==> src/rtl/stack_ctrl.sv <==
// Push/pop sequencer between the control unit, stack memory and the SP register.
// Optional bounds checking is enabled by defining STACK_BOUNDS_CHECK_EN.
module stack_ctrl #(
    parameter int                DATA_W      = 16,
    parameter int                ADDR_W      = 16,
    parameter logic [ADDR_W-1:0] STACK_TOP   = 16'hFFFF,
    parameter logic [ADDR_W-1:0] STACK_LIMIT = 16'hF000
) (
    input  logic              clk,
    input  logic              reset,
    input  logic              push_req,
    input  logic              pop_req,
    input  logic [DATA_W-1:0] push_data,
    input  logic [ADDR_W-1:0] sp_in,
    output logic              sp_push,
    output logic              sp_pop,
    output logic [ADDR_W-1:0] sp_new_val,
    output logic [ADDR_W-1:0] mem_addr,
    output logic [DATA_W-1:0] mem_wdata,
    output logic              mem_we,
    output logic              mem_re,
    input  logic [DATA_W-1:0] mem_rdata,
    input  logic              mem_ready,
    output logic [DATA_W-1:0] pop_data,
    output logic              busy,
    output logic              done,
    output logic              err
);

    typedef enum logic [2:0] {
        IDLE,
        PUSH_WR,
        POP_RD,
        SP_UPD
`ifdef STACK_BOUNDS_CHECK_EN
        , ERR
`endif
    } state_t;

    // A limit above the top leaves no legal push address at all.
    if (STACK_LIMIT > STACK_TOP) begin : g_bad_cfg
        $error("stack_ctrl: STACK_LIMIT must not exceed STACK_TOP");
    end

    state_t            state, state_n;
    logic [ADDR_W-1:0] sp_q, sp_q_n;
    logic [ADDR_W-1:0] sp_new_val_n, mem_addr_n;
    logic [DATA_W-1:0] mem_wdata_n, pop_data_n;
    logic              sp_push_n, sp_pop_n, mem_we_n, mem_re_n, busy_n, done_n;
    logic              err_n;

    // Outputs are registered copies of the values the next state needs.
    always_comb begin
        state_n      = state;
        sp_q_n       = sp_q;
        sp_new_val_n = sp_new_val;
        mem_addr_n   = mem_addr;
        mem_wdata_n  = mem_wdata;
        pop_data_n   = pop_data;
        sp_push_n    = 1'b0;
        sp_pop_n     = 1'b0;
        mem_we_n     = 1'b0;
        mem_re_n     = 1'b0;
        done_n       = 1'b0;
        err_n        = 1'b0;

        case (state)
            IDLE: begin
                if (push_req) begin
                    sp_q_n = sp_in;
`ifdef STACK_BOUNDS_CHECK_EN
                    if (sp_in < STACK_LIMIT) begin
                        state_n = ERR;
                        err_n   = 1'b1;
                        done_n  = 1'b1;
                    end else
`endif
                    begin
                        state_n     = PUSH_WR;
                        mem_we_n    = 1'b1;
                        mem_addr_n  = sp_in;
                        mem_wdata_n = push_data;
                    end
                end else if (pop_req) begin
                    sp_q_n = sp_in;
`ifdef STACK_BOUNDS_CHECK_EN
                    if (sp_in == STACK_TOP) begin
                        state_n = ERR;
                        err_n   = 1'b1;
                        done_n  = 1'b1;
                    end else
`endif
                    begin
                        state_n    = POP_RD;
                        mem_re_n   = 1'b1;
                        mem_addr_n = sp_in + 1'b1;
                    end
                end
            end
            PUSH_WR: begin
                if (mem_ready) begin
                    state_n      = SP_UPD;
                    sp_push_n    = 1'b1;
                    done_n       = 1'b1;
                    sp_new_val_n = sp_q - 1'b1;
                end else begin
                    mem_we_n = 1'b1;
                end
            end
            POP_RD: begin
                if (mem_ready) begin
                    state_n      = SP_UPD;
                    sp_pop_n     = 1'b1;
                    done_n       = 1'b1;
                    sp_new_val_n = sp_q + 1'b1;
                    pop_data_n   = mem_rdata;
                end else begin
                    mem_re_n = 1'b1;
                end
            end
            SP_UPD:  state_n = IDLE;
`ifdef STACK_BOUNDS_CHECK_EN
            ERR:     state_n = IDLE;
`endif
            default: state_n = IDLE;
        endcase

        busy_n = (state_n != IDLE);
    end

    always_ff @(posedge clk) begin
        if (reset) begin
            state      <= IDLE;
            sp_q       <= '0;
            sp_new_val <= '0;
            mem_addr   <= '0;
            mem_wdata  <= '0;
            pop_data   <= '0;
            sp_push    <= 1'b0;
            sp_pop     <= 1'b0;
            mem_we     <= 1'b0;
            mem_re     <= 1'b0;
            busy       <= 1'b0;
            done       <= 1'b0;
        end else begin
            state      <= state_n;
            sp_q       <= sp_q_n;
            sp_new_val <= sp_new_val_n;
            mem_addr   <= mem_addr_n;
            mem_wdata  <= mem_wdata_n;
            pop_data   <= pop_data_n;
            sp_push    <= sp_push_n;
            sp_pop     <= sp_pop_n;
            mem_we     <= mem_we_n;
            mem_re     <= mem_re_n;
            busy       <= busy_n;
            done       <= done_n;
        end
    end

`ifdef STACK_BOUNDS_CHECK_EN
    always_ff @(posedge clk) begin
        if (reset) err <= 1'b0;
        else       err <= err_n;
    end
`else
    logic err_unused;
    assign err_unused = err_n;
    assign err        = 1'b0;
`endif

endmodule

==> config.mk <==
export PLATFORM = asap7
export DESIGN_NAME = stack_ctrl
export DESIGN_NICKNAME = d
export VERILOG_FILES = /design/src/rtl/stack_ctrl.sv
export SDC_FILE = /design/constraint.sdc
export NUM_CORES = 1
export LEC_CHECK = 0
export BUFFER_PORTS_ARGS = -buffer_cell BUFx2_ASAP7_75t_R
export CORE_ASPECT_RATIO = 0.7
export CORE_MARGIN = 1.5
export CORE_UTILIZATION = 56
export CORNER = BC
export CTS_CLUSTER_SIZE = 20
export DETAILED_ROUTE_END_ITERATION = 12
export GPL_TIMING_DRIVEN = 1
export PLACE_DENSITY = 0.83
export SETUP_SLACK_MARGIN = 50.0
export SLEW_MARGIN = 20
export SYNTH_ARGS = -nofsm -noshare
export SYNTH_HDL_FRONTEND = slang
export SYNTH_SLANG_ARGS = --single-unit
export TNS_END_PERCENT = 1
==> constraint.sdc <==
# times in ps, capacitances in fF
create_clock -name clk -period 840 [get_ports clk]
set_clock_uncertainty 5 [all_clocks]
set_input_delay 84 -clock clk [delete_from_list [all_inputs] [get_ports clk]]
set_output_delay 84 -clock clk [all_outputs]
set_load 2 [all_outputs]
Word level (Yosys, flattened, before mapping)
Index checks and enable logic that the tools add are counted.
{"block": "totals", "word_cells": 52, "in_bits": 53, "ff_bits": 89, "out_inout_bits": 71}
{"block": "classes", "reduce_logical": 12, "n_eq_ne": 4, "addsub": 3, "muxes": 18, "bitwise": 3}
{"operator": "$mux 16", "count": 6}
{"operator": "$add 16x1->16 const B", "count": 2}
{"operator": "$pmux 16 s2", "count": 1}
{"operator": "$sub 16x1->16 const B", "count": 1}
{"operator": "$mux 3", "count": 3}
{"operator": "$reduce_or 2->1", "count": 4}
{"operator": "$pmux 3 s2", "count": 1}
{"operator": "$reduce_and 2->1", "count": 3}
{"operator": "$mux 1", "count": 5}
{"operator": "$ne 2x2->1 const B", "count": 2}
{"operator": "$pmux 1 s2", "count": 2}
{"operator": "$reduce_bool 2->1", "count": 2}
{"operator": "$eq 3x1->1 const B", "count": 1}
{"operator": "$eq 3x2->1 const B", "count": 1}
{"operator": "$logic_not 3->1", "count": 1}
{"operator": "$not 1->1", "count": 3}
{"operator": "$reduce_and 3->1", "count": 1}
{"operator": "$reduce_bool 3->1", "count": 1}

Longest topological paths before layout
Gate-level depths: netlist (run 1).
{"block": "logic_depth", "ltp_word": 4, "mapped_depth": 11, "mapped_depth_nobuf": 10}

Least setup slack after synthesis (run 1)
OpenSTA, ideal clock, no wires.
{"block": "synth_timing", "path_kind": "flip-flop to flip-flop", "startpoint": "register state[1]", "endpoint": "register sp_new_val[6]", "slack_ps": 561.6, "t_arrival_ps": 258.2, "n_path_buf": 1, "path_stages_with_launch": 12, "setup_time_ps": 15.3, "required_time_ps": 819.7, "cell_sequence": "DFFHQNx1 -> INVx1 -> AND2x2 -> INVx2 -> BUFx4f -> FAx1 -> AND2x2 -> AO32x1 -> NAND2x1 -> XNOR2x2 -> NAND2x1 -> OA211x2"}
{"block": "synth_via", "elab_chain_len": 3, "elab_cells_between_ends": 7, "cone_classes": "4 x eq/ne; 1 x mux; 2 x reduce/logical"}
{"item": "start, declared", "line_no": "45", "rtl": "state_t state, state_n;"}
{"item": "start signal, assigned", "line_no": "146", "rtl": "state <= state_n;"}
{"item": "$eq 3x1->1 / $eq 3x2->1 (equally long branches)", "line_no": "67", "rtl": "case (state)"}
{"item": "$ne 2x2->1 (no line) / $reduce_bool 2->1 (equally long branches)"}
{"item": "$reduce_and 3->1 (no line)"}
{"item": "end signal, assigned", "line_no": "148", "rtl": "sp_new_val <= sp_new_val_n;"}
{"item": "end, declared", "line_no": "17", "rtl": "output logic [ADDR_W-1:0] sp_new_val,"}
Parallel ways exist; a longest one is shown, timed or not.
A chain may end at the register's enable or synchronous reset.

Worst setup path after layout (run 1)
Ends and elaborated chain as after synthesis.

==> out/metrics.yaml, run 1 <==
cells_and_area:
  syn_to_final_growth_pct: 13.6
  fill_cells: 628
  layoutNonFillerInstCount: 694
  antenna_cells: 0
  final_cell_mix: "BUFx2_ASAP7_75t_R (123), DFFHQNx1_ASAP7_75t_R (88), INVx1_ASAP7_75t_R (87)"
  nNetsFinal: 677
  most_frequent_standard_cell_in_the_layout_excluding_fill_and_tap_cells: "BUFx2_ASAP7_75t_R"
  drive_gt1_share_pct: 44.9
hold_path:
  hp_class: "register to register"
clock_network:
  tritoncts: "built"
  cts.htree.levels: 3
  ctsResizeCount: 0
  cts_post_setup_buffers_inserted: 0
  clock_latency_on_the_worst_skew_pair_ps: 48
  cts_buffers: 9
  cts_buffer_depth: 2
  buffer_type_at_the_clock_tree_root: "BUFx4_ASAP7_75t_R"
  clk_transition_reported_paths_ps: 20
  clock_sink_count: 88
  cts_hold_buffers: 0
grt:
  grt.total_usage_pct: 8.60
  grt_first_pass_wirelength_mm: 2.27
  grt_remaining_overflow: 0
  vias_in_the_first_global_route: 4652
  grt_max_degree: 77
floorplan:
  placeableCoreArea_sq_um: 117
  die_height_um: 12.2
  num_rows: 33
  initial_core_util_pct: 58.3
  dieArea_sq_um: 198
  die_x_um: 16.2
  boundaryPins: 124
worst_setup_path:
  critical-path-slowest-cell: "DFFHQNx1_ASAP7_75t_R"
  worstPathCellList: "INVx1 > AND2x2 > INVx2 > FAx1 > AND2x2 > AO32x1 > NAND2x1 > XNOR2x2 > NAND2x1 > OA211x2"
  worst-path-buf-inv: 2
  crit_family: "simple AND/OR/NAND/NOR gates"
  timing.critical_path.from_type: "register"
  critPathKind: "register to register"
  worst-endpoint-required_ps: 875
  path_max_fanout: 32
  type_of_destination_of_the_critical_path: "register"
  timing.critical_path.slowest_cell_delay_ps: 67
  ff2ff_setup_slack_ps: 425
  cp_data_arrival_time_ps: 450
synthesis:
  primary_ff_master_synth: "DFFHQNx1_ASAP7_75t_R"
  yosysSeqAreaShare_pct: 37.6
  synth.net_count: 589
  synth_area_per_cell_sq_um: 0.127
  yosysUniqueCellTypes: 38
  post_synth_inst_count: 535
  netlist.area_leader.share_pct: 37.6
  ys_seq_elements: 88
  yosys-top-cells-area: "DFFHQNx1_ASAP7_75t_R (38%), OA211x2_ASAP7_75t_R (11%), AO21x1_ASAP7_75t_R (7.1%)"
  syn-cell-area_sq_um: 68.2
  synth.largest_area_cell: "DFFHQNx1_ASAP7_75t_R"
  ys_async_sr_fraction_pct: 0
  number_of_warnings_printed_during_yosys_synthesis: 1
job:
  max_cap_violations: 0
power:
  leakagePower_nw: 48.0
  power.density_cell_area_mw_per_mm2: 6160
  vdd_drop_max_mv: 1.51
  fin_total_pwr_w: 0.000477
placement:
  placed_cells_incl_taps: 678
  final_gp_congestion: 0.540
  detailed_placement_hpwl_mm: 1.04
  numPortBuffers: 122
  place_ws_ps: 429
timing:
  min_period_over_period_pct: 49.4
  measured_slew_at_the_worst_slew_check_pin_ps: 195
  setup_total_negative_slack_ps: 0
  timing.fmax_mhz: 2410
  setup_viol_count_final: 0
  grt_setup_unrepaired: "no"
  timing.final.max_slew_violations: 0
  setup_ws_ps: 425
  hold_viol: 0
  maxSlewHeadroom_pct: 39.2
  layout_min_cycle_time_ps: 415
run_status:
  status: "complete, no violations"
routing:
  num_vias: 5129
  wirelength_m2_um: 584
  wl_m4_um: 195
  drt_pass1_iterations: 4
  detail-route-antenna-nets: 0
  detail_route.vias_per_cell: 7.39
  wl_per_cell_um: 2.05
  drt_iter0_markers: 237
  m3_length_um: 575
  routed_wl_mm: 1.42
  post-route-drc-count: 0
## cell usage after synthesis, types with 6 or more instances
cell / n
AO21x1_ASAP7_75t_R: 55
AND2x2_ASAP7_75t_R: 6
AOI21x1_ASAP7_75t_R: 10
OR5x1_ASAP7_75t_R: 6
DFFHQNx1_ASAP7_75t_R: 88
OR2x2_ASAP7_75t_R: 9
OA211x2_ASAP7_75t_R: 66
INVx1_ASAP7_75t_R: 87
XOR2x2_ASAP7_75t_R: 6
AND4x1_ASAP7_75t_R: 17
BUFx2_ASAP7_75t_R: 41
NAND2x1_ASAP7_75t_R: 33
OA21x2_ASAP7_75t_R: 20
XNOR2x2_ASAP7_75t_R: 26
AND3x1_ASAP7_75t_R: 9
OAI21x1_ASAP7_75t_R: 6
## flip-flops by register name, summed over array words and instances, names as in the netlist
| name | count |
|---|---|
| busy | 1 |
| done | 1 |
| mem_addr | 16 |
| mem_re | 1 |
| mem_wdata | 16 |
| mem_we | 1 |
| pop_data | 16 |
| sp_new_val | 16 |
| sp_pop | 1 |
| sp_push | 1 |
| sp_q | 16 |
| state | 2 |
## worst paths after layout
check | startpoint | endpoint | cells after the start
setup reg to reg | state[1] | sp_new_val[6] | 10
hold / removal | sp_new_val[15] | sp_new_val[15] | 1
setup / recovery | state[1] | sp_new_val[6] | 10
hold reg to reg | sp_new_val[15] | sp_new_val[15] | 1
## area by class of cell
cell class | instances | area (sq um) | share of cell area, %
multi-input combinational | 310 | 34.9 | 45.1
sequential | 88 | 25.7 | 33.1
timing repair buffer | 124 | 9.07 | 11.7
inverter | 89 | 3.94 | 5.08
tap | 66 | 1.92 | 2.48
clock buffer | 13 | 1.66 | 2.15
clock inverter | 3 | 0.248 | 0.320
tie | 1 | 0.0437 | 0.0565
## cells by family (layout without fill, tap and decap cells)
family	count (synthesis)	in the layout	share of synthesized area, %
AO/OA/AOI/OAI	175	175	28.3
flip-flops	88	88	37.6
AND/OR/NAND/NOR	97	97	13.8
XOR/XNOR	37	37	8.81
adder cells (fa/ha/maj)	1	1	0.299
other	1	1	0.0642
buffers and inverters	136	229	11.1
## report_power, final
part / switching, W / internal [W] / total (W)
combinational: 0.0000771 / 0.0000908 / 0.000168
sequential: 0.0000174 / 0.000185 / 0.000202
clock: 0.0000558 / 0.0000508 / 0.000107
## per-stage QoR
stage	cell area, sq um	hold WS (ps)	util [%]
6_report	77.5	30.7	66.3
5_1_grt	77.5	31.8	66.3
3_5_place_dp	75.6	30.8	64.6
2_1_floorplan	68.2	29.3	-
4_1_cts	77.5	30.8	66.3
3_3_place_gp	75.6	30.2	64.6
## metal layers
layer	global-route usage, %	share of wire (%)	up-vias
M7	0	0	-
M6	0	0	0
M5	2.59	4.6	0
M4	4.54	14	67
M3	14.4	40	406
M2	20.9	41	2675
M1	-	-	1981
No activity file was read; power rests on OpenSTA's default activity.
==> run 2, diff against run 1 <==
--- a/config.mk
+++ b/config.mk
@@ -5,6 +5,7 @@
 export SDC_FILE = /design/constraint.sdc
 export NUM_CORES = 1
 export LEC_CHECK = 0
+export ABC_AREA = 1
 export BUFFER_PORTS_ARGS = -buffer_cell BUFx2_ASAP7_75t_R
 export CORE_ASPECT_RATIO = 0.7
 export CORE_MARGIN = 1.5
==> constraint.sdc (replaced) <==
# times in ps, capacitances in fF
create_clock -name clk -period 420 [get_ports clk]
set_clock_uncertainty 5 [all_clocks]
set_input_delay 42 -clock clk [delete_from_list [all_inputs] [get_ports clk]]
set_output_delay 42 -clock clk [all_outputs]
set_load 2 [all_outputs]
==> out/metrics.yaml, run 2 <==
floorplan:
  num_rows: 34
  die_height_um: 12.6
  dieArea_sq_um: 209
  placeableCoreArea_sq_um: 125
  boundaryPins: 124
  initial_core_util_pct: 58.6
  die_x_um: 16.7
timing:
  timing.final.max_slew_violations: 0
  measured_slew_at_the_worst_slew_check_pin_ps: 152
  setup_viol_count_final: 0
  min_period_over_period_pct: 80.4
  hold_viol: 0
  layout_min_cycle_time_ps: 338
  grt_setup_unrepaired: "no"
  setup_total_negative_slack_ps: 0
  timing.fmax_mhz: 2960
  maxSlewHeadroom_pct: 52.5
power:
  vdd_drop_max_mv: 3.35
  fin_total_pwr_w: 0.00107
  leakagePower_nw: 52.1
  power.density_cell_area_mw_per_mm2: 12600
synthesis:
  yosysUniqueCellTypes: 33
  ys_seq_elements: 88
  synth.net_count: 666
  synth_most_common_cell: "INVx1_ASAP7_75t_R"
  synth.largest_area_cell: "DFFHQNx1_ASAP7_75t_R"
  syn-cell-area_sq_um: 73.1
  netlist.area_leader.share_pct: 35.1
  number_of_warnings_printed_during_yosys_synthesis: 1
  ys_async_sr_fraction_pct: 0
  synth_area_per_cell_sq_um: 0.120
  yosysSeqAreaShare_pct: 35.1
  post_synth_most_frequent_cells: "INVx1_ASAP7_75t_R (126), DFFHQNx1_ASAP7_75t_R (88), OA21x2_ASAP7_75t_R (88)"
  post_synth_inst_count: 612
  primary_ff_master_synth: "DFFHQNx1_ASAP7_75t_R"
  yosys-top-cells-area: "DFFHQNx1_ASAP7_75t_R (35%), OA21x2_ASAP7_75t_R (12%), INVx1_ASAP7_75t_R (7.5%)"
routing:
  detail_route.vias_per_cell: 6.72
  drt_iter0_markers: 97
  wirelength_m2_um: 641
  routed_wl_mm: 1.51
  wl_per_cell_um: 1.88
  wl_m4_um: 149
  post-route-drc-count: 0
  detail-route-antenna-nets: 0
  drt_pass1_iterations: 4
  m3_length_um: 660
  num_vias: 5421
placement:
  numPortBuffers: 122
  detailed_placement_hpwl_mm: 1.19
  final_gp_congestion: 0.580
  placed_cells_incl_taps: 776
worst_setup_path:
  cp_data_arrival_time_ps: 373
  worst-endpoint-required_ps: 455
  reg2reg_depth: 8
  path_max_fanout: 22
  critPathKind: "register to register"
  type_of_destination_of_the_critical_path: "register"
  timing.critical_path.from_type: "register"
run_status:
  status: "complete, no violations"
cells_and_area:
  syn_to_final_growth_pct: 16.4
  finalCoreUtilization_pct: 68.1
  nNetsFinal: 789
  final_cell_mix: "BUFx2_ASAP7_75t_R (139), INVx1_ASAP7_75t_R (126), OA21x2_ASAP7_75t_R (88), DFFHQNx1_ASAP7_75t_R (88), NAND2x1_ASAP7_75t_R (56)"
  layoutNonFillerInstCount: 807
  drive_gt1_share_pct: 43.3
  most_frequent_standard_cell_in_the_layout_excluding_fill_and_tap_cells: "BUFx2_ASAP7_75t_R"
  antenna_cells: 0
clock_network:
  cts.htree.levels: 3
  tritoncts: "built"
  cts_post_setup_buffers_inserted: 0
  cts_buffers: 9
  cts_buffer_depth: 2
  clock_sink_count: 88
  buffer_type_at_the_clock_tree_root: "BUFx4_ASAP7_75t_R"
  clk_transition_reported_paths_ps: 20
  clock_latency_on_the_worst_skew_pair_ps: 48
grt:
  vias_in_the_first_global_route: 4923
  grt_max_degree: 40
  grt.total_usage_pct: 8.71
  grt_first_pass_wirelength_mm: 2.44
  grt_remaining_overflow: 0
hold_path:
  hp_class: "input pin to register"
  hold_depth: 2
job:
  max_cap_violations: 0
## run 2: changes by cell type in the layout (fill, tap and decap cells not counted), sizes merged, moves of 27 or more
cell   before  now
NAND2      33   62
AO21       55   28
OA21       20   88
INV        92  132
OA211      66   24
NOR2        4   38
## run 2: where the power goes
part / switching [W] / total, W / internal, W
clock network: 0.000111 / 0.000207 / 0.0000964
logic: 0.000253 / 0.000461 / 0.000208
registers: 0.0000281 / 0.000404 / 0.000376
total: 0.000392 / 0.00107 / 0.000680
## run 2: layout make-up
| cell class | instances | area [sq um] |
|---|---|---|
| tie | 1 | 0.0437 |
| inverter | 130 | 5.79 |
| tap | 68 | 1.98 |
| clock inverter | 3 | 0.467 |
| clock buffer | 12 | 1.55 |
| timing repair buffer | 141 | 10.4 |
| sequential | 88 | 25.7 |
| fill | 655 | 39.8 |
| multi-input combinational | 364 | 39.3 |
## run 2: worst max-delay path, cell delays in order (launching register included)
cell,delay (ps)
DFFHQNx1_ASAP7_75t_R,81
INVx3_ASAP7_75t_R,45
NAND2x2_ASAP7_75t_R,33
INVx2_ASAP7_75t_R,26
NAND2x2_ASAP7_75t_R,8
AND2x2_ASAP7_75t_R,37
INVx1_ASAP7_75t_R,43
OA21x2_ASAP7_75t_R,26
OA21x2_ASAP7_75t_R,15
## run 2: what timing repair did
item,CTS,global route
hold buffers,0,16
hold endpoints to repair,0,16
resized for setup,0,0
## run 2: final timing paths
check                                     end          start  slack [ps]
worst max-delay path            sp_new_val[3]       state[1]          82
worst max register to register  sp_new_val[3]       state[1]          82
worst min-delay path                  sp_q[5]       sp_in[5]           6
worst min register to register  sp_new_val[1]  sp_new_val[1]          40
## run 2: metal layers
layer	vias to the layer above	part of all wire, %	track usage (%)
M1	2176	-	-
M2	2825	42	21.8
M3	345	44	15.3
M4	75	9.8	3.32
M5	0	4.2	2.37
M6	0	0	0
M7	-	0	0
## run 2: stage by stage
stage | worst slack (ps) | hold slack (ps) | cell area, sq um
floorplan | 185 | 39.1 | 73.1
global placement | 93.1 | 40.5 | 82.0
detailed placement | 86.4 | 40.3 | 82.0
CTS | 88.3 | 0.303 | 84.0
global route | 72.3 | 3.34 | 85.1
finish | 82.2 | 5.72 | 85.1
## run 2: logic make-up after synthesis
group	count (synthesis)	synth area share [%]
AOI/OAI and AO/OA	193	28.0
buffers and inverters	159	11.2
and+or+nand+nor	147	20.3
DFF	88	35.1
xor gates and xnor gates	23	5.06
adders and majority gates	1	0.279
other	1	0.0598
==> run 3, diff against run 2 <==
--- a/config.mk
+++ b/config.mk
@@ -9,12 +9,12 @@
 export BUFFER_PORTS_ARGS = -buffer_cell BUFx2_ASAP7_75t_R
 export CORE_ASPECT_RATIO = 0.7
 export CORE_MARGIN = 1.5
-export CORE_UTILIZATION = 56
+export CORE_UTILIZATION = 50
 export CORNER = BC
 export CTS_CLUSTER_SIZE = 20
 export DETAILED_ROUTE_END_ITERATION = 12
 export GPL_TIMING_DRIVEN = 1
-export PLACE_DENSITY = 0.83
+export PLACE_DENSITY = 0.78
 export SETUP_SLACK_MARGIN = 50.0
 export SLEW_MARGIN = 20
 export SYNTH_ARGS = -nofsm -noshare
==> constraint.sdc (replaced) <==
# times in ps, capacitances in fF
create_clock -name clk -period 280 [get_ports clk]
set_clock_uncertainty 5 [all_clocks]
set_input_delay 28 -clock clk [delete_from_list [all_inputs] [get_ports clk]]
set_output_delay 28 -clock clk [all_outputs]
set_load 2 [all_outputs]
==> out/metrics.yaml, run 3 (same netlist as run 2, synthesis figures left out) <==
timing:
  timing.final.max_slew_violations: 0
  hold_viol: 0
  setup_ws_ps: 51.6
  min_period_over_period_pct: 81.6
  layout_min_cycle_time_ps: 228
  maxSlewHeadroom_pct: 75.9
  measured_slew_at_the_worst_slew_check_pin_ps: 77.2
  timing.fmax_mhz: 4380
  setup_viol_count_final: 0
  setup_total_negative_slack_ps: 0
  grt_setup_unrepaired: "yes"
cells_and_area:
  final_cell_mix: "BUFx2_ASAP7_75t_R (184), INVx1_ASAP7_75t_R (126), OA21x2_ASAP7_75t_R (88), DFFHQNx1_ASAP7_75t_R (88), NAND2x1_ASAP7_75t_R (56)"
  drive_gt1_share_pct: 47.4
  nNetsFinal: 847
  antenna_cells: 0
  most_frequent_standard_cell_in_the_layout_excluding_fill_and_tap_cells: "BUFx2_ASAP7_75t_R"
  syn_to_final_growth_pct: 23.0
routing:
  drt_iter0_markers: 68
  drt_pass1_iterations: 4
  num_vias: 5712
  routed_wl_mm: 1.59
  detail_route.vias_per_cell: 6.56
  wirelength_m2_um: 638
  wl_per_cell_um: 1.83
  detail-route-antenna-nets: 0
  wl_m4_um: 180
  m3_length_um: 703
  post-route-drc-count: 0
clock_network:
  cts_buffers: 9
  clock_latency_on_the_worst_skew_pair_ps: 48
  buffer_type_at_the_clock_tree_root: "BUFx4_ASAP7_75t_R"
  clk_transition_reported_paths_ps: 21
  clock_sink_count: 88
  cts.htree.levels: 3
  tritoncts: "built"
  cts_buffer_depth: 2
grt:
  grt_max_degree: 55
  grt-busiest-layer: "M2"
  vias_in_the_first_global_route: 5422
  grt_remaining_overflow: 0
  grt.m2_usage_pct: 20.3
  grt.m3_usage_pct: 15.3
  grt.total_usage_pct: 8.50
  grtUsagem4_pct: 3.69
  grt_first_pass_wirelength_mm: 2.58
worst_setup_path:
  worst-path-buf-inv: 4
  cp_data_arrival_time_ps: 265
  type_of_destination_of_the_critical_path: "register"
  timing.critical_path.from_type: "register"
  ff2ff_setup_slack_ps: 52
  worstPathCellList: "INVx3 > NAND2x2 > BUFx3 > INVx2 > NAND2x2 > AND2x2 > BUFx3 > OA21x2 > OA21x2"
  critical-path-slowest-cell: "DFFHQNx1_ASAP7_75t_R"
  worst-endpoint-required_ps: 316
  path_max_fanout: 21
  crit_family: "buffers and inverters"
  critPathKind: "register to register"
  timing.critical_path.slowest_cell_delay_ps: 46
power:
  share_of_power_burned_in_the_clock_network_pct: 21.3
  cell_internal_pwr_w: 0.00108
  netSwitchingFraction_pct: 35.7
  switching_power_w: 0.000600
  seqPwrFrac_pct: 35.5
  vdd_drop_max_mv: 5.17
  power.density_cell_area_mw_per_mm2: 18700
  leakagePower_nw: 55.8
  fin_total_pwr_w: 0.00168
  power_share_of_the_combinational_group_pct: 43.3
floorplan:
  die_height_um: 13.1
  placeableCoreArea_sq_um: 144
  dieArea_sq_um: 229
  die_x_um: 17.5
  boundaryPins: 124
  initial_core_util_pct: 50.8
  num_rows: 37
run_status:
  status: "complete, no violations"
placement:
  detailed_placement_hpwl_mm: 1.21
  place_ws_ps: 37.7
  numPortBuffers: 122
  final_gp_congestion: 0.588
job:
  max_cap_violations: 0
hold_path:
  hp_class: "input pin to register"
-- run 3: power by group through the flow --
stage / clock network, W / logic [W] / registers (W)
after floorplan: 0 / 0.000592 / 0.000612
after global routing: 0.000375 / 0.000763 / 0.000600
after CTS: 0.000361 / 0.000729 / 0.000597
after detailed placement: 0 / 0.000704 / 0.000616
final: 0.000357 / 0.000728 / 0.000597
after global placement: 0 / 0.000697 / 0.000615
-- run 3: cell type report --
class                      count  area, sq um
fill                         772         54.1
clock inverter                 2        0.190
inverter                     130         5.79
clock buffer                  13         1.94
tie                            1       0.0437
timing repair buffer         199         14.9
tap                           74         2.16
sequential                    88         25.7
multi-input combinational    364         39.3
-- run 3: routing by layer --
layer  up-vias  part of all wire, %
M2        2971                   40
M1        2292                    -
M6           0                    0
M5           2                  4.3
M4          95                   11
M7           -                    0
M3         352                   44
-- run 3: per-stage QoR --
stage	area (sq um)	utilization, %	hold slack (ps)	cells
4_1_cts	89.8	62.4	0.615	870
6_report	89.9	62.4	2.39	871
3_5_place_dp	83.0	57.6	40.1	791
2_1_floorplan	73.1	-	28.6	612
5_1_grt	89.9	62.4	0.179	871
3_3_place_gp	83.0	57.6	40.1	791
-- run 3: final timing paths --
check | startpoint | depth (start not counted) | end
min | sp_in[15] | 4 | mem_addr[15]
max reg2reg | state[1] | 9 | sp_new_val[0]
min reg2reg | sp_new_val[9] | 2 | sp_new_val[9]
max | state[1] | 9 | sp_new_val[0]
-- run 3: worst reg2reg max path: cells and delay by family, from the launching register on --
| kind | cells | stage delay (ps) |
|---|---|---|
| AO/OA/AOI/OAI | 2 | 50 |
| buffers and inverters | 4 | 74 |
| flip-flops | 1 | 46 |
| AND/OR/NAND/NOR | 3 | 47 |
-- run 3: repair_timing --
action,4_1_cts,5_1_grt
setup buffers,3,0
setup endpoints to repair,7,10
hold buffers,61,1
resized for setup,0,5
pin swaps,1,3
hold endpoints to repair,45,1
